This run uses the ASAP7 PDK with modified .lib files. The gates' delay, capacitance and power values were changed, so the results differ from those of the original ASAP7. The other PDK files (.lef, .gds, wire RC) are unchanged.

--- config.mk ---
export PLATFORM = asap7
export DESIGN_NAME = sec_countdown_timer_flat
export DESIGN_NICKNAME = d
export VERILOG_FILES = /design/src/rtl/sec_countdown_timer_if.sv /design/src/rtl/sec_countdown_timer.sv /design/src/flat_wrapper.sv
export SDC_FILE = /design/constraint.sdc
export NUM_CORES = 1
export LEC_CHECK = 0
export ABC_AREA = 1
export CORE_AREA = 1 1 7.6 7.8
export CORNER = TC
export DETAILED_ROUTE_END_ITERATION = 16
export DIE_AREA = 0 0 8.6 8.8
export DONT_BUFFER_PORTS = 1
export PLACE_DENSITY_LB_ADDON = 0.08
export SLEW_MARGIN = 10
export SYNTH_ARGS = -nofsm -noshare
export SYNTH_HDL_FRONTEND = slang
export SYNTH_SLANG_ARGS = --single-unit
export TC_NLDM_LIB_FILES = /design/modified/asap7sc7p5t_AO_RVT_TT_nldm_211120.lib /design/modified/asap7sc7p5t_INVBUF_RVT_TT_nldm_220122.lib /design/modified/asap7sc7p5t_OA_RVT_TT_nldm_211120.lib /design/modified/asap7sc7p5t_SIMPLE_RVT_TT_nldm_211120.lib /design/modified/asap7sc7p5t_SEQ_RVT_TT_nldm_220123.lib
--- constraint.sdc ---
# times in ps, capacitances in fF
create_clock -name clk -period 205 [get_ports clk]
set_input_delay 0 -clock clk [delete_from_list [all_inputs] [get_ports clk]]
set_output_delay 0 -clock clk [all_outputs]
set_load 5 [all_outputs]
--- src/rtl/sec_countdown_timer_if.sv ---
// sec_countdown_timer_if
//   Control and display bundle between a controller (master) and the
//   mm:ss countdown timer (slave).
//   master drives : load, min_in, sec_in, start, pause
//   slave drives  : min_out, sec_out, running, done, load_err
interface sec_countdown_timer_if;
  logic       load;
  logic [7:0] min_in;
  logic [7:0] sec_in;
  logic       start;
  logic       pause;
  logic [7:0] min_out;
  logic [7:0] sec_out;
  logic       running;
  logic       done;
  logic       load_err;

  modport master (
    output load, min_in, sec_in, start, pause,
    input  min_out, sec_out, running, done, load_err
  );

  modport slave (
    input  load, min_in, sec_in, start, pause,
    output min_out, sec_out, running, done, load_err
  );
endinterface

--- src/rtl/sec_countdown_timer.sv ---
// sec_countdown_timer
//   BCD mm:ss countdown stage fed by the 1 Hz divider.  The 1 Hz square wave
//   is edge-detected in the clk domain into a one-cycle tick; a four-state
//   FSM (IDLE/RUN/PAUSED/DONE) decides whether that tick decrements the count.
// Ports
//   clk      : 50 MHz system clock, posedge
//   clrn     : asynchronous active-low reset
//   clk_1sec : 1 Hz square wave, synchronous to clk
//   bus      : slave side of sec_countdown_timer_if
//              (load/min_in/sec_in/start/pause in,
//               min_out/sec_out/running/done/load_err out, all registered)
module sec_countdown_timer #(
  parameter logic [7:0] MAX_MIN = 8'h99
) (
  input  logic                    clk,
  input  logic                    clrn,
  input  logic                    clk_1sec,
  sec_countdown_timer_if.slave    bus
);

  typedef enum logic [1:0] {IDLE, RUN, PAUSED, DONE} state_t;

  state_t     state_q, state_n;
  logic [7:0] min_q, min_n;
  logic [7:0] sec_q, sec_n;
  logic       running_q, done_q, load_err_q, load_err_n;
  logic       sec_d;
  logic       tick;
  logic       load_ok;
  logic       cnt_zero;
  logic [7:0] min_dec, sec_dec;

  // Rising edge of the 1 Hz wave. Since clk_1sec is produced in the clk
  // domain no synchronizer is needed, and the tick lands in the same cycle
  // the wave is first seen high.
  assign tick = clk_1sec & ~sec_d;

  // Load validation: all BCD digits legal, seconds tens 0..5, and the
  // minutes limit. BCD ordering matches binary ordering for legal digits,
  // so a plain compare against MAX_MIN works.
  assign load_ok = (bus.min_in[7:4] <= 4'd9) && (bus.min_in[3:0] <= 4'd9) &&
                   (bus.sec_in[7:4] <= 4'd5) && (bus.sec_in[3:0] <= 4'd9) &&
                   (bus.min_in <= MAX_MIN);

  assign cnt_zero = (min_q == 8'h00) && (sec_q == 8'h00);

  // One-second BCD decrement with borrow from seconds into minutes.
  // Never used with a zero count: RUN is only entered with a nonzero count
  // and leaves for DONE as soon as zero is reached.
  always_comb begin
    min_dec = min_q;
    sec_dec = sec_q;
    if (sec_q[3:0] != 4'd0) begin
      sec_dec[3:0] = sec_q[3:0] - 4'd1;
    end else if (sec_q[7:4] != 4'd0) begin
      sec_dec[7:4] = sec_q[7:4] - 4'd1;
      sec_dec[3:0] = 4'd9;
    end else begin
      sec_dec = 8'h59;
      if (min_q[3:0] != 4'd0) begin
        min_dec[3:0] = min_q[3:0] - 4'd1;
      end else begin
        min_dec[7:4] = min_q[7:4] - 4'd1;
        min_dec[3:0] = 4'd9;
      end
    end
  end

  // Next state / count. Priority: load > pause > start > tick, so a tick
  // coinciding with pause or start is dropped rather than applied.
  always_comb begin
    state_n    = state_q;
    min_n      = min_q;
    sec_n      = sec_q;
    load_err_n = 1'b0;
    if (bus.load) begin
      if (load_ok) begin
        min_n   = bus.min_in;
        sec_n   = bus.sec_in;
        state_n = IDLE;
      end else begin
        load_err_n = 1'b1;
      end
    end else if (bus.pause) begin
      if (state_q == RUN) state_n = PAUSED;
    end else if (bus.start) begin
      if ((state_q == IDLE || state_q == PAUSED) && !cnt_zero) state_n = RUN;
    end else if (tick && state_q == RUN) begin
      min_n = min_dec;
      sec_n = sec_dec;
      if (min_dec == 8'h00 && sec_dec == 8'h00) state_n = DONE;
    end
  end

  always_ff @(posedge clk or negedge clrn) begin
    if (!clrn) begin
      state_q    <= IDLE;
      min_q      <= 8'h00;
      sec_q      <= 8'h00;
      running_q  <= 1'b0;
      done_q     <= 1'b0;
      load_err_q <= 1'b0;
      sec_d      <= 1'b0;
    end else begin
      state_q    <= state_n;
      min_q      <= min_n;
      sec_q      <= sec_n;
      // status flags are flopped from next state so they stay aligned
      // with state_q without a decode after the register
      running_q  <= (state_n == RUN);
      done_q     <= (state_n == DONE);
      load_err_q <= load_err_n;
      sec_d      <= clk_1sec;
    end
  end

  assign bus.min_out  = min_q;
  assign bus.sec_out  = sec_q;
  assign bus.running  = running_q;
  assign bus.done     = done_q;
  assign bus.load_err = load_err_q;

endmodule

--- src/flat_wrapper.sv ---
// flat-port wrapper written by rule: the top's interface ports become plain ports
module sec_countdown_timer_flat 
#(
  parameter logic [7:0] MAX_MIN = 8'h99
)
  (clk, clrn, clk_1sec, bus_load, bus_min_in, bus_sec_in, bus_start, bus_pause, bus_min_out, bus_sec_out, bus_running, bus_done, bus_load_err);
  sec_countdown_timer_if bus_i ();
  input  logic clk;
  input  logic clrn;
  input  logic clk_1sec;
  input wire logic [$bits(bus_i.load)-1:0] bus_load;
  input wire logic [$bits(bus_i.min_in)-1:0] bus_min_in;
  input wire logic [$bits(bus_i.sec_in)-1:0] bus_sec_in;
  input wire logic [$bits(bus_i.start)-1:0] bus_start;
  input wire logic [$bits(bus_i.pause)-1:0] bus_pause;
  output wire logic [$bits(bus_i.min_out)-1:0] bus_min_out;
  output wire logic [$bits(bus_i.sec_out)-1:0] bus_sec_out;
  output wire logic [$bits(bus_i.running)-1:0] bus_running;
  output wire logic [$bits(bus_i.done)-1:0] bus_done;
  output wire logic [$bits(bus_i.load_err)-1:0] bus_load_err;
  assign bus_i.load = bus_load;
  assign bus_i.min_in = bus_min_in;
  assign bus_i.sec_in = bus_sec_in;
  assign bus_i.start = bus_start;
  assign bus_i.pause = bus_pause;
  assign bus_min_out = bus_i.min_out;
  assign bus_sec_out = bus_i.sec_out;
  assign bus_running = bus_i.running;
  assign bus_done = bus_i.done;
  assign bus_load_err = bus_i.load_err;
  sec_countdown_timer #(.MAX_MIN(MAX_MIN)) u_core (.clk(clk), .clrn(clrn), .clk_1sec(clk_1sec), .bus(bus_i));
endmodule
--- asap7_excerpts/config.mk ---
# Excerpt of asap7/config.mk
# The design's config.mk overrides what is set with ?=.
export DONT_USE_CELLS          = *x1p*_ASAP7* *xp*_ASAP7*
export DONT_USE_CELLS          += SDF* ICG*
export PLACE_DENSITY ?= 0.60
export MIN_ROUTING_LAYER       ?= M2
export MIN_CLK_ROUTING_LAYER   ?= M4
export MAX_ROUTING_LAYER       ?= M7
--- asap7_excerpts/tech.lef ---
# Excerpt of asap7/lef/asap7_tech_1x_201209.lef
LAYER M1
  TYPE ROUTING ;
  DIRECTION VERTICAL ;
  PITCH 0.036 ;
  WIDTH 0.018 ;
END M1
LAYER M2
  TYPE ROUTING ;
  DIRECTION HORIZONTAL ;
  WIDTH 0.018 ;
  PITCH 0.045 0.036 ;
END M2
LAYER M3
  TYPE ROUTING ;
  DIRECTION VERTICAL ;
  PITCH 0.036 ;
  WIDTH 0.018 ;
END M3
LAYER M4
  TYPE ROUTING ;
  DIRECTION HORIZONTAL ;
  PITCH 0.048 ;
  WIDTH 0.024 ;
END M4
LAYER M5
  TYPE ROUTING ;
  DIRECTION VERTICAL ;
  PITCH 0.048 ;
  WIDTH 0.024 ;
END M5
LAYER M6
  TYPE ROUTING ;
  DIRECTION HORIZONTAL ;
  PITCH 0.064 ;
  WIDTH 0.032 ;
END M6
LAYER M7
  TYPE ROUTING ;
  DIRECTION VERTICAL ;
  PITCH 0.064 ;
  WIDTH 0.032 ;
  TYPE ROUTING ;
  DIRECTION VERTICAL ;
END M7
# Excerpt of asap7/lef/asap7sc7p5t_28_R_1x_220121a.lef
SITE asap7sc7p5t
  CLASS CORE ;
  SIZE 0.054 BY 0.270 ;
END asap7sc7p5t
--- asap7_excerpts/setRC.tcl ---
# Excerpt of asap7/setRC.tcl
# kohm/um and fF/um, for estimates until the routed wires are extracted.
set_layer_rc -layer M2 -resistance 4.62311E-02 -capacitance 1.84542E-01
set_layer_rc -layer M3 -resistance 3.63251E-02 -capacitance 1.53955E-01
set_layer_rc -layer M4 -resistance 2.03083E-02 -capacitance 1.89434E-01
set_layer_rc -layer M5 -resistance 1.93005E-02 -capacitance 1.71593E-01
set_layer_rc -layer M6 -resistance 1.18619E-02 -capacitance 1.76146E-01
set_layer_rc -layer M7 -resistance 1.25311E-02 -capacitance 1.47030E-01
set_wire_rc -signal -resistance 3.23151E-02 -capacitance 1.73323E-01
set_wire_rc -clock -resistance 5.13971E-02 -capacitance 1.44549E-01
--- asap7_excerpts/modified/cells.lib ---
/* modified .lib: these are not the original PDK's values */
/* Excerpt of the modified library that the flow read. Cells: for some kinds of gate, the type with
   the most total area after synthesis. It also covers part of the worst setup path after synthesis.
   Delay tables are given for some arcs of that path, cut to the rows and columns near its slews and
   loads. Further tables are examples, with their first few index points only. Units and nominal
   conditions, the same in each file, are given once. Everything else is left out. */
/* /design/modified/asap7sc7p5t_AO_RVT_TT_nldm_211120.lib (modified) */
library (asap7sc7p5t_AO_RVT_TT_nldm_211120) {
  delay_model : table_lookup;
  capacitive_load_unit (1,ff);
  leakage_power_unit : "1pW";
  time_unit : "1ps";
  voltage_unit : "1V";
  nom_voltage : 0.7;
  lu_table_template (delay_template_7x7_x1) {
    variable_1 : input_net_transition;
    variable_2 : total_output_net_capacitance;
  }
  power_lut_template (power_template_7x7_x1) {
    variable_1 : input_transition_time;
    variable_2 : total_output_net_capacitance;
  }
  cell (AOI21x1_ASAP7_75t_R) {
    area : 0.11664;
    leakage_power () {
      value : 58.4011;
    }
    pin (Y) {
      direction : output;
      function : "(!A1 * !B) + (!A2 * !B)";
      timing () {
        related_pin : "A1";
        timing_sense : negative_unate;
        timing_type : combinational;
        cell_rise (delay_template_7x7_x1) {
          index_1 ("5, 10, 20, 40");
          index_2 ("0.36, 0.72, 1.44");
          values ( \
            "6.49695, 7.71196, 10.0466", \
            "7.48865, 8.69213, 11.0407", \
            "8.96832, 10.4171, 13.027", \
            "11.0793, 12.8514, 15.9554" \
          );
        }
      }
      timing () {
        related_pin : "A2";
        timing_sense : negative_unate;
        timing_type : combinational;
        cell_rise (delay_template_7x7_x1) {
          index_1 ("5, 10, 20");
          index_2 ("1.44, 2.88");
          values ( \
            "10.3352, 14.7604", \
            "11.4461, 15.8764", \
            "13.5641, 18.0256" \
          );
        }
      }
      internal_power () {
        related_pin : "B";
        when : "(!A1 * !A2)";
        rise_power (power_template_7x7_x1) {
          index_1 ("5, 10, 20");
          index_2 ("0.36, 0.72, 1.44");
          values ( \
            "0.342437, 0.347765, 0.354267", \
            "0.334681, 0.341308, 0.347304", \
            "0.334328, 0.334245, 0.336325" \
          );
        }
      }
    }
    pin (A1) {
      direction : input;
      capacitance : 1.29052;
      rise_capacitance : 1.27464;
      fall_capacitance : 1.29052;
    }
    pin (A2) {
      direction : input;
      capacitance : 1.11742;
      rise_capacitance : 1.11742;
      fall_capacitance : 1.11646;
    }
    pin (B) {
      direction : input;
      capacitance : 1.31587;
      rise_capacitance : 1.31587;
      fall_capacitance : 1.31358;
    }
  }
}
/* /design/modified/asap7sc7p5t_INVBUF_RVT_TT_nldm_220122.lib (modified) */
library (asap7sc7p5t_INVBUF_RVT_TT_nldm_211120) {
  lu_table_template (delay_template_7x7_x1) {
    variable_1 : input_net_transition;
    variable_2 : total_output_net_capacitance;
  }
  cell (BUFx2_ASAP7_75t_R) {
    area : 0.0729;
    leakage_power () {
      value : 73.67;
    }
    pin (Y) {
      direction : output;
      function : "A";
    }
    pin (A) {
      direction : input;
      capacitance : 0.480851;
      rise_capacitance : 0.480851;
      fall_capacitance : 0.480807;
    }
  }
  cell (BUFx3_ASAP7_75t_R) {
    area : 0.08748;
    pin (Y) {
      direction : output;
      function : "A";
      timing () {
        related_pin : "A";
        timing_sense : positive_unate;
        timing_type : combinational;
        cell_fall (delay_template_7x7_x1) {
          index_1 ("5, 10, 20");
          index_2 ("1.44, 2.88, 5.76");
          values ( \
            "20.7994, 23.5834, 28.2817", \
            "22.9161, 25.708, 30.4045", \
            "27.5281, 30.2955, 34.966" \
          );
        }
      }
    }
    pin (A) {
      direction : input;
      capacitance : 0.566631;
      rise_capacitance : 0.566631;
      fall_capacitance : 0.566609;
    }
  }
  cell (INVx1_ASAP7_75t_R) {
    area : 0.04374;
    leakage_power () {
      value : 40.4155;
    }
    pin (Y) {
      direction : output;
      function : "!A";
      timing () {
        related_pin : "A";
        timing_sense : negative_unate;
        timing_type : combinational;
        cell_rise (delay_template_7x7_x1) {
          index_1 ("5, 10");
          index_2 ("0.72, 1.44");
          values ( \
            "7.52879, 10.727", \
            "9.4823, 12.6613" \
          );
        }
      }
    }
    pin (A) {
      direction : input;
      capacitance : 0.805906;
      rise_capacitance : 0.805906;
      fall_capacitance : 0.805541;
    }
  }
}
/* /design/modified/asap7sc7p5t_OA_RVT_TT_nldm_211120.lib (modified) */
library (asap7sc7p5t_OA_RVT_TT_nldm_211120) {
  lu_table_template (delay_template_7x7_x1) {
    variable_1 : input_net_transition;
    variable_2 : total_output_net_capacitance;
  }
  cell (OAI21x1_ASAP7_75t_R) {
    area : 0.11664;
    leakage_power () {
      value : 131.68;
    }
    pin (Y) {
      direction : output;
      function : "(!A1 * !A2) + (!B)";
      timing () {
        related_pin : "A1";
        timing_sense : negative_unate;
        timing_type : combinational;
        cell_rise (delay_template_7x7_x1) {
          index_1 ("5, 10");
          index_2 ("0.72, 1.44, 2.88");
          values ( \
            "10.7449, 13.7087, 19.5907", \
            "12.3225, 15.3161, 21.2352" \
          );
        }
      }
    }
    pin (A1) {
      direction : input;
      capacitance : 0.967788;
      rise_capacitance : 0.967788;
      fall_capacitance : 0.954434;
    }
    pin (A2) {
      direction : input;
      capacitance : 0.828672;
      rise_capacitance : 0.828672;
      fall_capacitance : 0.828607;
    }
    pin (B) {
      direction : input;
      capacitance : 1.0881;
      rise_capacitance : 1.08624;
      fall_capacitance : 1.0881;
    }
  }
}
/* /design/modified/asap7sc7p5t_SIMPLE_RVT_TT_nldm_211120.lib (modified) */
library (asap7sc7p5t_SIMPLE_RVT_TT_nldm_211120) {
  lu_table_template (delay_template_7x7_x1) {
    variable_1 : input_net_transition;
    variable_2 : total_output_net_capacitance;
  }
  power_lut_template (power_template_7x7_x1) {
    variable_1 : input_transition_time;
    variable_2 : total_output_net_capacitance;
  }
  cell (AND2x2_ASAP7_75t_R) {
    area : 0.08748;
    leakage_power () {
      value : 74.893;
    }
    pin (Y) {
      direction : output;
      function : "(A * B)";
      timing () {
        related_pin : "B";
        timing_sense : positive_unate;
        timing_type : combinational;
        cell_fall (delay_template_7x7_x1) {
          index_1 ("5, 10, 20");
          index_2 ("2.88, 5.76, 11.52");
          values ( \
            "15.0294, 18.632, 25.2267", \
            "16.1905, 19.7911, 26.3936", \
            "18.6755, 22.286, 28.8568" \
          );
        }
      }
      internal_power () {
        related_pin : "B";
        rise_power (power_template_7x7_x1) {
          index_1 ("5, 10");
          index_2 ("1.44, 2.88, 5.76");
          values ( \
            "0.199611, 0.208647, 0.217901", \
            "0.195755, 0.204693, 0.214158" \
          );
        }
      }
    }
    pin (A) {
      direction : input;
      capacitance : 0.594491;
      rise_capacitance : 0.594491;
      fall_capacitance : 0.578227;
    }
    pin (B) {
      direction : input;
      capacitance : 0.647376;
      rise_capacitance : 0.647011;
      fall_capacitance : 0.647376;
    }
  }
  cell (NAND2x1_ASAP7_75t_R) {
    area : 0.08748;
    leakage_power () {
      value : 67.5143;
    }
    pin (Y) {
      direction : output;
      function : "(!A) + (!B)";
      timing () {
        related_pin : "A";
        timing_sense : negative_unate;
        timing_type : combinational;
        cell_rise (delay_template_7x7_x1) {
          index_1 ("5, 10, 20");
          index_2 ("0.72, 1.44");
          values ( \
            "10.896, 14.0084", \
            "12.6971, 15.9117", \
            "16.5382, 19.6922" \
          );
        }
      }
    }
    pin (A) {
      direction : input;
      capacitance : 0.861459;
      rise_capacitance : 0.861459;
      fall_capacitance : 0.829955;
    }
    pin (B) {
      direction : input;
      capacitance : 0.861588;
      rise_capacitance : 0.860293;
      fall_capacitance : 0.861588;
    }
  }
  cell (NOR2x1_ASAP7_75t_R) {
    area : 0.08748;
    leakage_power () {
      value : 47.5964;
    }
    pin (Y) {
      direction : output;
      function : "(!A * !B)";
      timing () {
        related_pin : "B";
        timing_sense : negative_unate;
        timing_type : combinational;
        cell_fall (delay_template_7x7_x1) {
          index_1 ("10, 20");
          index_2 ("0.72, 1.44, 2.88");
          values ( \
            "7.1581, 9.11794, 12.9914", \
            "9.22886, 11.7189, 15.6949" \
          );
        }
      }
    }
    pin (A) {
      direction : input;
      capacitance : 0.991346;
      rise_capacitance : 0.954106;
      fall_capacitance : 0.991346;
    }
    pin (B) {
      direction : input;
      capacitance : 1.00701;
      rise_capacitance : 1.00701;
      fall_capacitance : 1.00456;
    }
  }
  cell (OR2x2_ASAP7_75t_R) {
    area : 0.08748;
    leakage_power () {
      value : 129.16;
    }
    pin (Y) {
      direction : output;
      function : "(A) + (B)";
      timing () {
        related_pin : "A";
        timing_sense : positive_unate;
        timing_type : combinational;
        cell_rise (delay_template_7x7_x1) {
          index_1 ("5, 10");
          index_2 ("1.44, 2.88, 5.76");
          values ( \
            "22.8019, 26.9597, 34.3974", \
            "24.9761, 29.1535, 36.5946" \
          );
        }
      }
    }
    pin (A) {
      direction : input;
      capacitance : 0.618195;
      rise_capacitance : 0.604459;
      fall_capacitance : 0.618195;
    }
    pin (B) {
      direction : input;
      capacitance : 0.635332;
      rise_capacitance : 0.635332;
      fall_capacitance : 0.633862;
    }
  }
  cell (TIEHIx1_ASAP7_75t_R) {
    area : 0.04374;
    leakage_power () {
      value : 0.429648;
    }
    pin (H) {
      direction : output;
      function : "1";
    }
  }
}
/* /design/modified/asap7sc7p5t_SEQ_RVT_TT_nldm_220123.lib (modified) */
library (asap7sc7p5t_SEQ_RVT_TT_nldm_220123) {
  lu_table_template (delay_template_7x7) {
    variable_1 : input_net_transition;
    variable_2 : total_output_net_capacitance;
  }
  power_lut_template (passive_power_template_7x1) {
    variable_1 : input_transition_time;
  }
  cell (DFFASRHQNx1_ASAP7_75t_R) {
    area : 0.37908;
    leakage_power () {
      value : 181.79;
    }
    pin (QN) {
      direction : output;
      function : "IQN";
      timing () {
        related_pin : "CLK";
        timing_sense : non_unate;
        timing_type : rising_edge;
        cell_fall (delay_template_7x7) {
          index_1 ("5, 10, 20");
          index_2 ("0.72, 1.44");
          values ( \
            "50.2236, 55.8077", \
            "51.8667, 57.4636", \
            "55.0898, 60.6882" \
          );
        }
      }
    }
    pin (CLK) {
      direction : input;
      capacitance : 0.50456;
      rise_capacitance : 0.50456;
      fall_capacitance : 0.502595;
      internal_power () {
        when : "(!D * !RESETN * !SETN * !QN)";
        rise_power (passive_power_template_7x1) {
          index_1 ("5, 10, 20");
          values ( \
            "0.38717, 0.382957, 0.375881" \
          );
        }
      }
    }
    pin (D) {
      direction : input;
      capacitance : 0.61223;
      rise_capacitance : 0.61223;
      fall_capacitance : 0.609043;
    }
    pin (RESETN) {
      direction : input;
      capacitance : 0.806371;
      rise_capacitance : 0.806371;
      fall_capacitance : 0.803683;
    }
    pin (SETN) {
      direction : input;
      capacitance : 1.1766;
      rise_capacitance : 1.17419;
      fall_capacitance : 1.1766;
    }
    ff (IQN,IQNN) {
      clear : "!SETN";
      clocked_on : "CLK";
      next_state : "!D";
      preset : "!RESETN";
    }
  }
}
Results with the modified .lib:
# Word level (Yosys, flattened, before mapping)
# Index checks and enable logic that the tools add are counted.
dict set report word_totals {
  reg_bits 22
  inputBits 22
  out_inout_bits 19
}
dict set report classes {
  n_addsub 4
  n_lt_le_gt_ge 5
  n_eq_ne 7
  n_mux 27
  bitwise 2
  reduce_logical 20
}
# operator count
set op_table {}
lappend op_table {{2-to-1 mux 8 bit} 13}
lappend op_table {{logical NOT 8 bit} 4}
lappend op_table {{2-to-1 mux 2 bit} 8}
lappend op_table {{2-to-1 mux 4 bit} 4}
lappend op_table {{subtractor 4 x 1 -> 4 bit, second input constant} 4}
lappend op_table {{<= comparator 4 bit, second input constant} 3}
lappend op_table {{nonzero test 4 bit} 3}
lappend op_table {{<= comparator 8 bit, second input constant} 1}
lappend op_table {{logical AND 1 bit} 8}
lappend op_table {{equality test 2 x 1 -> 1 bit, second input constant} 2}
lappend op_table {{equality test 2 bit, second input constant} 2}
lappend op_table {{<= comparator 4 x 3 -> 1 bit, second input constant} 1}
lappend op_table {{!= test 2 bit, second input constant} 2}
lappend op_table {{AND reduction 4 bit} 1}
lappend op_table {{logical NOT 2 bit} 1}
lappend op_table {{2-to-1 mux 1 bit} 2}
lappend op_table {{!= test 2 x 1 -> 1 bit, second input constant} 1}
lappend op_table {{nonzero test 2 bit} 1}
lappend op_table {{bitwise AND 1 bit} 1}
lappend op_table {{logical NOT 1 bit} 1}
lappend op_table {{logical OR 1 bit} 1}
lappend op_table {{NOT 1 bit} 1}

# Depth between registers and ports, before layout
dict set report logic_depth {
  depth_word 12
  depth_mapped 10
  ltp_nobuf 9
}

# Least setup slack after synthesis
# No wires, ideal clock.
dict set report synth_timing {
  path_kind {register -> register}
  from {reg u_core.sec_q[0], in the netlist u_core.bus.sec_out[0]}
  to {reg u_core.running_q, in the netlist u_core.bus.running}
  t_arrival_ps 209.3
  required_time_ps 187.4
  slack_ps -21.9
  stages_incl_launch_ff 11
  path_buffers 1
  cell_sequence {DFFASRHQNx1 -> BUFx3 -> AND2x2 -> AND2x2 -> AND2x2 -> NOR2x1 -> NOR2x1 -> AOI21x1 -> NOR2x1 -> AOI21x1 -> AND2x2}
}
dict set report synth_between {
  elab_chain_len 10
  word_cells_on_any_way 19
  classes_between {add/sub (1); eq/ne (1); mux (9); reduce/logical (8)}
}
# item line
set synth_lines {}
lappend synth_lines {{from (decl)} sec_countdown_timer.sv:25} ;# logic [7:0] sec_q, sec_n;
lappend synth_lines {{from (signal assigned)} sec_countdown_timer.sv:107} ;# sec_q <= sec_n;
lappend synth_lines {{subtractor 4 x 1 -> 4 bit / nonzero test 4 bit (equally long branches)} {sec_countdown_timer.sv:54, sec_countdown_timer.sv:53}}
lappend synth_lines {{2-to-1 mux 4 bit / 2-to-1 mux 8 bit (equally long branches)} sec_countdown_timer.sv:53} ;# if (sec_q[3:0] != 4'd0) begin
lappend synth_lines {{logical NOT 8 bit} sec_countdown_timer.sv:91} ;# if (min_dec == 8'h00 && sec_dec == 8'h00) state_n = DONE;
lappend synth_lines {{logical AND 1 bit} sec_countdown_timer.sv:91}
lappend synth_lines {{2-to-1 mux 2 bit} sec_countdown_timer.sv:91}
lappend synth_lines {{2-to-1 mux 2 bit} sec_countdown_timer.sv:88} ;# end else if (tick && state_q == RUN) begin
lappend synth_lines {{2-to-1 mux 2 bit *} sec_countdown_timer.sv:86} ;# end else if (bus.start) begin
lappend synth_lines {{2-to-1 mux 2 bit *} sec_countdown_timer.sv:84} ;# end else if (bus.pause) begin
lappend synth_lines {{2-to-1 mux 2 bit *} sec_countdown_timer.sv:76} ;# if (bus.load) begin
lappend synth_lines {{equality test 2 x 1 -> 1 bit *} sec_countdown_timer.sv:110} ;# running_q <= (state_n == RUN);
lappend synth_lines {{to (signal assigned)} sec_countdown_timer.sv:110}
lappend synth_lines {{to (decl)} sec_countdown_timer.sv:26} ;# logic running_q, done_q, load_err_q, load_err_n;
# Mark *: on every way between the ends. The rest lies on a longest branch, timed or not.
# A chain may end at the register's enable or synchronous reset.

# Worst setup path after layout
dict set report layout_timing {
  from {reg u_core.sec_q[0], in the netlist u_core.bus.sec_out[0]}
  to {reg u_core.running_q, in the netlist u_core.bus.running}
}
dict set report layout_between {
  elab_chain_len 10
  word_cells_on_any_way 19
  classes_between {add/sub (1); eq/ne (1); mux (9); reduce/logical (8)}
}
# item line
set layout_lines {}
lappend layout_lines {{subtractor 4 x 1 -> 4 bit / nonzero test 4 bit (equally long branches)} {sec_countdown_timer.sv:54, sec_countdown_timer.sv:53}}
lappend layout_lines {{2-to-1 mux 4 bit / 2-to-1 mux 8 bit (equally long branches)} sec_countdown_timer.sv:53}
lappend layout_lines {{logical NOT 8 bit} sec_countdown_timer.sv:91}
lappend layout_lines {{logical AND 1 bit} sec_countdown_timer.sv:91}
lappend layout_lines {{2-to-1 mux 2 bit} sec_countdown_timer.sv:91}
lappend layout_lines {{2-to-1 mux 2 bit} sec_countdown_timer.sv:88}
lappend layout_lines {{2-to-1 mux 2 bit *} sec_countdown_timer.sv:86}
lappend layout_lines {{2-to-1 mux 2 bit *} sec_countdown_timer.sv:84}
lappend layout_lines {{2-to-1 mux 2 bit *} sec_countdown_timer.sv:76}
lappend layout_lines {{named net u_core.state_n[0]} sec_countdown_timer.sv:23} ;# state_t state_q, state_n;
lappend layout_lines {{equality test 2 x 1 -> 1 bit *} sec_countdown_timer.sv:110}
# Mark *: on every way through the listed nets, which the timed path passes. The rest lies on a longest branch.

# Cells and area after synthesis, for the excerpt's cell types
# cell_type count total_area_um2
set synth_cell_usage {}
lappend synth_cell_usage {DFFASRHQNx1 22 8.340}
lappend synth_cell_usage {AOI21x1 17 1.983}
lappend synth_cell_usage {AND2x2 20 1.750}
lappend synth_cell_usage {OAI21x1 13 1.516}
lappend synth_cell_usage {INVx1 33 1.443}
lappend synth_cell_usage {NOR2x1 16 1.400}
lappend synth_cell_usage {NAND2x1 5 0.437}
lappend synth_cell_usage {BUFx2 5 0.364}
lappend synth_cell_usage {OR2x2 2 0.175}
lappend synth_cell_usage {BUFx3 1 0.087}
lappend synth_cell_usage {TIEHIx1 1 0.044}
lappend synth_cell_usage {{types not in the excerpt (15)} 56 5.832}
lappend synth_cell_usage {{all cells} 191 23.372}

# Cell delays on the worst setup path before layout
# No wires, ideal clock.
dict set report synth_launch {
  path_kind {register -> register}
  launch_clk_at_ps 0.0
}
# cell_type pins edges input_transition_ps load_fF cell_delay_ps
set synth_path_arcs {}
lappend synth_path_arcs {DFFASRHQNx1 CLK->QN rise->fall 0.0 0.57 47.4}
lappend synth_path_arcs {BUFx3 A->Y fall->fall 19.0 4.45 32.4}
lappend synth_path_arcs {AND2x2 B->Y fall->fall 18.4 4.56 20.4}
lappend synth_path_arcs {AND2x2 A->Y fall->fall 13.9 4.49 19.9}
lappend synth_path_arcs {AND2x2 A->Y fall->fall 13.5 2.37 17.0}
lappend synth_path_arcs {NOR2x1 B->Y fall->rise 8.8 1.01 8.3}
lappend synth_path_arcs {NOR2x1 B->Y rise->fall 12.3 2.30 12.0}
lappend synth_path_arcs {AOI21x1 A1->Y fall->rise 17.7 1.01 11.0}
lappend synth_path_arcs {NOR2x1 B->Y rise->fall 13.8 1.12 9.1}
lappend synth_path_arcs {AOI21x1 A2->Y fall->rise 17.2 2.46 16.1}
lappend synth_path_arcs {AND2x2 B->Y rise->rise 22.9 0.61 15.5}
dict set report synth_path_end {
  t_arrival_ps 209.3
  required_time_ps 187.4
  slack_ps -21.9
}

Results with the modified .lib:
==> results.md <==
* Filler cell count in the final layout at 212
* Max Cap Violations at 0
* Critical Path Start Type: register
* Fin crit share at 110%
* Final hold vios at 19
* Worst-Margin Slew at about 130 ps
* Highest-delay cell along the critical path: DFFASRHQNx1
* Main synth FF type: DFFASRHQNx1
* Layout cell share with drive strength beyond 1 at about 47%
* RSZ-0062 raised after global routing: true
* Vias/cell at ~6.1
* Synth area leader: DFFASRHQNx1
* Most frequent cell after synthesis: INVx1
* Vias in the first global route at 2022
* Pwr/cell area at 19500 nW/um^2
* Standard-cell rows at 24
* Largest net degree at the start of global routing at 23
* Worst R2R Path Depth at 8
* Status: finished, violations left
* Core Footprint at approximately 42 sq um
* CTS sink cnt at 22
* LEAKAGE at ~16 nW
* CP dominant cell by count: AND2x4
* Peak supply drop at ~0.0042 V
* Slew Viols, Final at 0
* Min-delay worst type: in -> reg
* Placed Area at 28.1 sq um
* Total global routing overflow at 0
* Hold WS at -67.9 ps
* Worst setup EP type: register
* Worst-path maximum fanout at 6
* H-tree depth at 1
* Root buffer cell: BUFx2
* First-pass GRT wire length at slightly above 900 um
* Power Total at around 0.00066 W
* Tot GR Track Use at under 10%
* Critical path startpoint: u_core.bus.sec_out[0]
* Hold Crit Depth at 2
* Layout Cell Area excl Fill at between 30 and 40 sq um
* Iter 0 DRT Violations at 6
* Top cell type's share of synthesized area at 35.7%
* Worst slack, placed at -12.8 ps
* DIE WIDTH at 8.60 um
* Sequential share of the synthesized area at 35.7%
* Cell variety after synth at 26
* Crit Path Class: reg -> reg
* Post-Syn Area per Cell at 0.122 sq um
* Top Ports at 41
* Seq cells post-synth at 22
* Antenna diode instance count at 0
* Multi-input gate area at 12.9 sq um
* Worst-path clk slew at 54 ps
* Nets at ~320
* Flop2flop setup slack at -20 ps
* CTS max path bufs at 2
* Vias after detailed routing at roughly 2100
* Remaining DRCs at 0
* Synth area leaders: DFFASRHQNx1 (36%), AOI21x1 (8.5%), AND2x2 (7.5%), AO21x1 (6.7%), OAI21x1 (6.5%)
* Routability congestion estimate at 0.523
* Mapped cell area at 23.4 sq um
* Final setup viols at 20
* P&R area growth vs syn at 44.3%
* Hold endpoint: u_core.bus.sec_out[2]
* Crit path required time at 256 ps
* Worst r2r dst: u_core.bus.running
* TritonCTS clock tree: built
* Final core utilization at 79.6%
* First-pass iteration count of the detailed router at 4
* Setup Skew at approximately 5.4 ps
* Fin crit period at approximately 230 ps
* Worst-Skew Late Latency at between 60 and 70 ps
* Slowest stage delay, CP at roughly 80 ps
* Wire per inst at ~1.7 um
* Port Buffer Count at 0
* Post-DRT Antenna Nets at 0
* Die Y at around 9 um
* Post-synthesis cell count at roughly 190
* Sequential standard cell area at 8.34 sq um
* Total Wirelength at between 500 and 600 um
* Violated checks: hold timing, setup timing
* Final worst setup slack at -20.3 ps
* Die area at about 76 sq um
* Most frequent cells after synthesis: INVx1 (33), DFFASRHQNx1 (22), AND2x2 (20), AO21x1 (18), AOI21x1 (17)
* Critical path arrival at approximately 280 ps
* Initial Utilization at between 50% and 60%
* Yosys Warn Count at 1
* Crit-path cells: AND2x4, AND2x4, AND4x1, AOI21x1, INVx1, AO21x1, INVx2, AND2x2
* Post-synth ARST share at 100%
* Hold path start: bus_load
* CTS buffer count at 3
* Detailed-placement wirelength estimate at roughly 400 um
* Reg2Reg Launch Point: u_core.bus.sec_out[0]
* Relative max-transition margin at around 59%
* Max Freq at between 4 and 5 GHz
==> cells by family after synthesis <==
family	after synthesis	share of synthesized area (%)
AO/OA/AOI/OAI	61	28.8
buffers and inverters	44	11.2
flip-flops	22	35.7
other	1	0.187
AND/OR/NAND/NOR	63	24.2
==> what timing repair did <==
action,CTS,global route
gates cloned,1,0
pin swaps,11,5
setup endpoints to repair,29,27
gates resized for setup,19,8
hold buffers,35,1
setup buffers,8,10
endpoints found under the hold margin,44,22
==> layout by cell type, fill, tap and decap left out <==
cell type	instances
OA21x2	6
AO22x1	1
AND2x4	3
BUFx3	37
AND2x2	17
OR2x2	2
INVx2	9
INVx3	2
NAND2x1	5
BUFx12f	1
OAI21x1	13
AO21x1	17
AND3x1	14
NOR2x1	14
AO21x2	1
INVx5	1
AOI211x1	1
AOI21x1	17
NAND2x2	1
INVx1	23
TIEHIx1	22
OAI22x1	3
AOI22x1	1
AND3x2	2
BUFx2	39
BUFx6f	14
OA22x2	1
NOR2x2	4
DFFASRHQNx1	22
AND4x1	2
==> worst max-delay path: cells and delay by family (launching register included) <==
| kind | cells | cell delay [ps] |
|---|---|---|
| flops | 1 | 82 |
| simple gates | 4 | 68 |
| compound gates | 2 | 36 |
| buf+inv | 2 | 24 |
==> through the flow <==
stage | hold slack, ps | instances | setup TNS, ps
after floorplan | -20.3 | 212 | -55.8
after global placement | -19.9 | 284 | -82.0
after detailed placement | -19.8 | 284 | -131
after CTS | -69.0 | 332 | -137
after global routing | -69.9 | 343 | -334
final | -67.9 | 343 | -199
==> layout make-up <==
cell class / instances / share of cell area (%)
Clock buffer: 4 / 1.08
Inverter: 35 / 5.27
Multi-Input combinational cell: 125 / 38.1
Tap cell: 48 / 4.15
Sequential cell: 22 / 24.7
Timing Repair Buffer: 87 / 23.8
Tie cell: 22 / 2.85
==> worst max path at each step <==
stage	slack [ps]	endpoint	depth (start not counted)
finish	-20	u_core.bus.running	8
CTS	-16	u_core.bus.running	8
global placement	-9	u_core.bus.sec_out[5]	7
floorplan	-10	u_core.bus.min_out[7]	7
global route	-26	u_core.bus.sec_out[1]	7
detailed placement	-13	u_core.bus.min_out[7]	7
==> per-layer routing <==
metal  global-route usage (%)  routed length, um  part of all wire, %
M2                       19.1                186                   32
M3                       20.9                292                   51
M4                       2.95                 73                   13
M5                       3.45                 25                  4.3
M6                          0                  0                    0
M7                          0                  0                    0
==> flip-flops by register name, summed over array words and instances, names as in the netlist <==
signal and count:
u_core.state_q 2, u_core.bus.sec_out 8, u_core.bus.load_err 1, u_core.sec_d 1, u_core.bus.running 1, u_core.bus.min_out 8
u_core.bus.done 1
==> power breakdown <==
group / internal [W] / switching, W / total (W)
clock: 0.0000467 / 0.0000445 / 0.0000912
sequential: 0.000182 / 0.0000176 / 0.000200
combinational: 0.000212 / 0.000155 / 0.000368
Power figures use the tool's default switching activity.
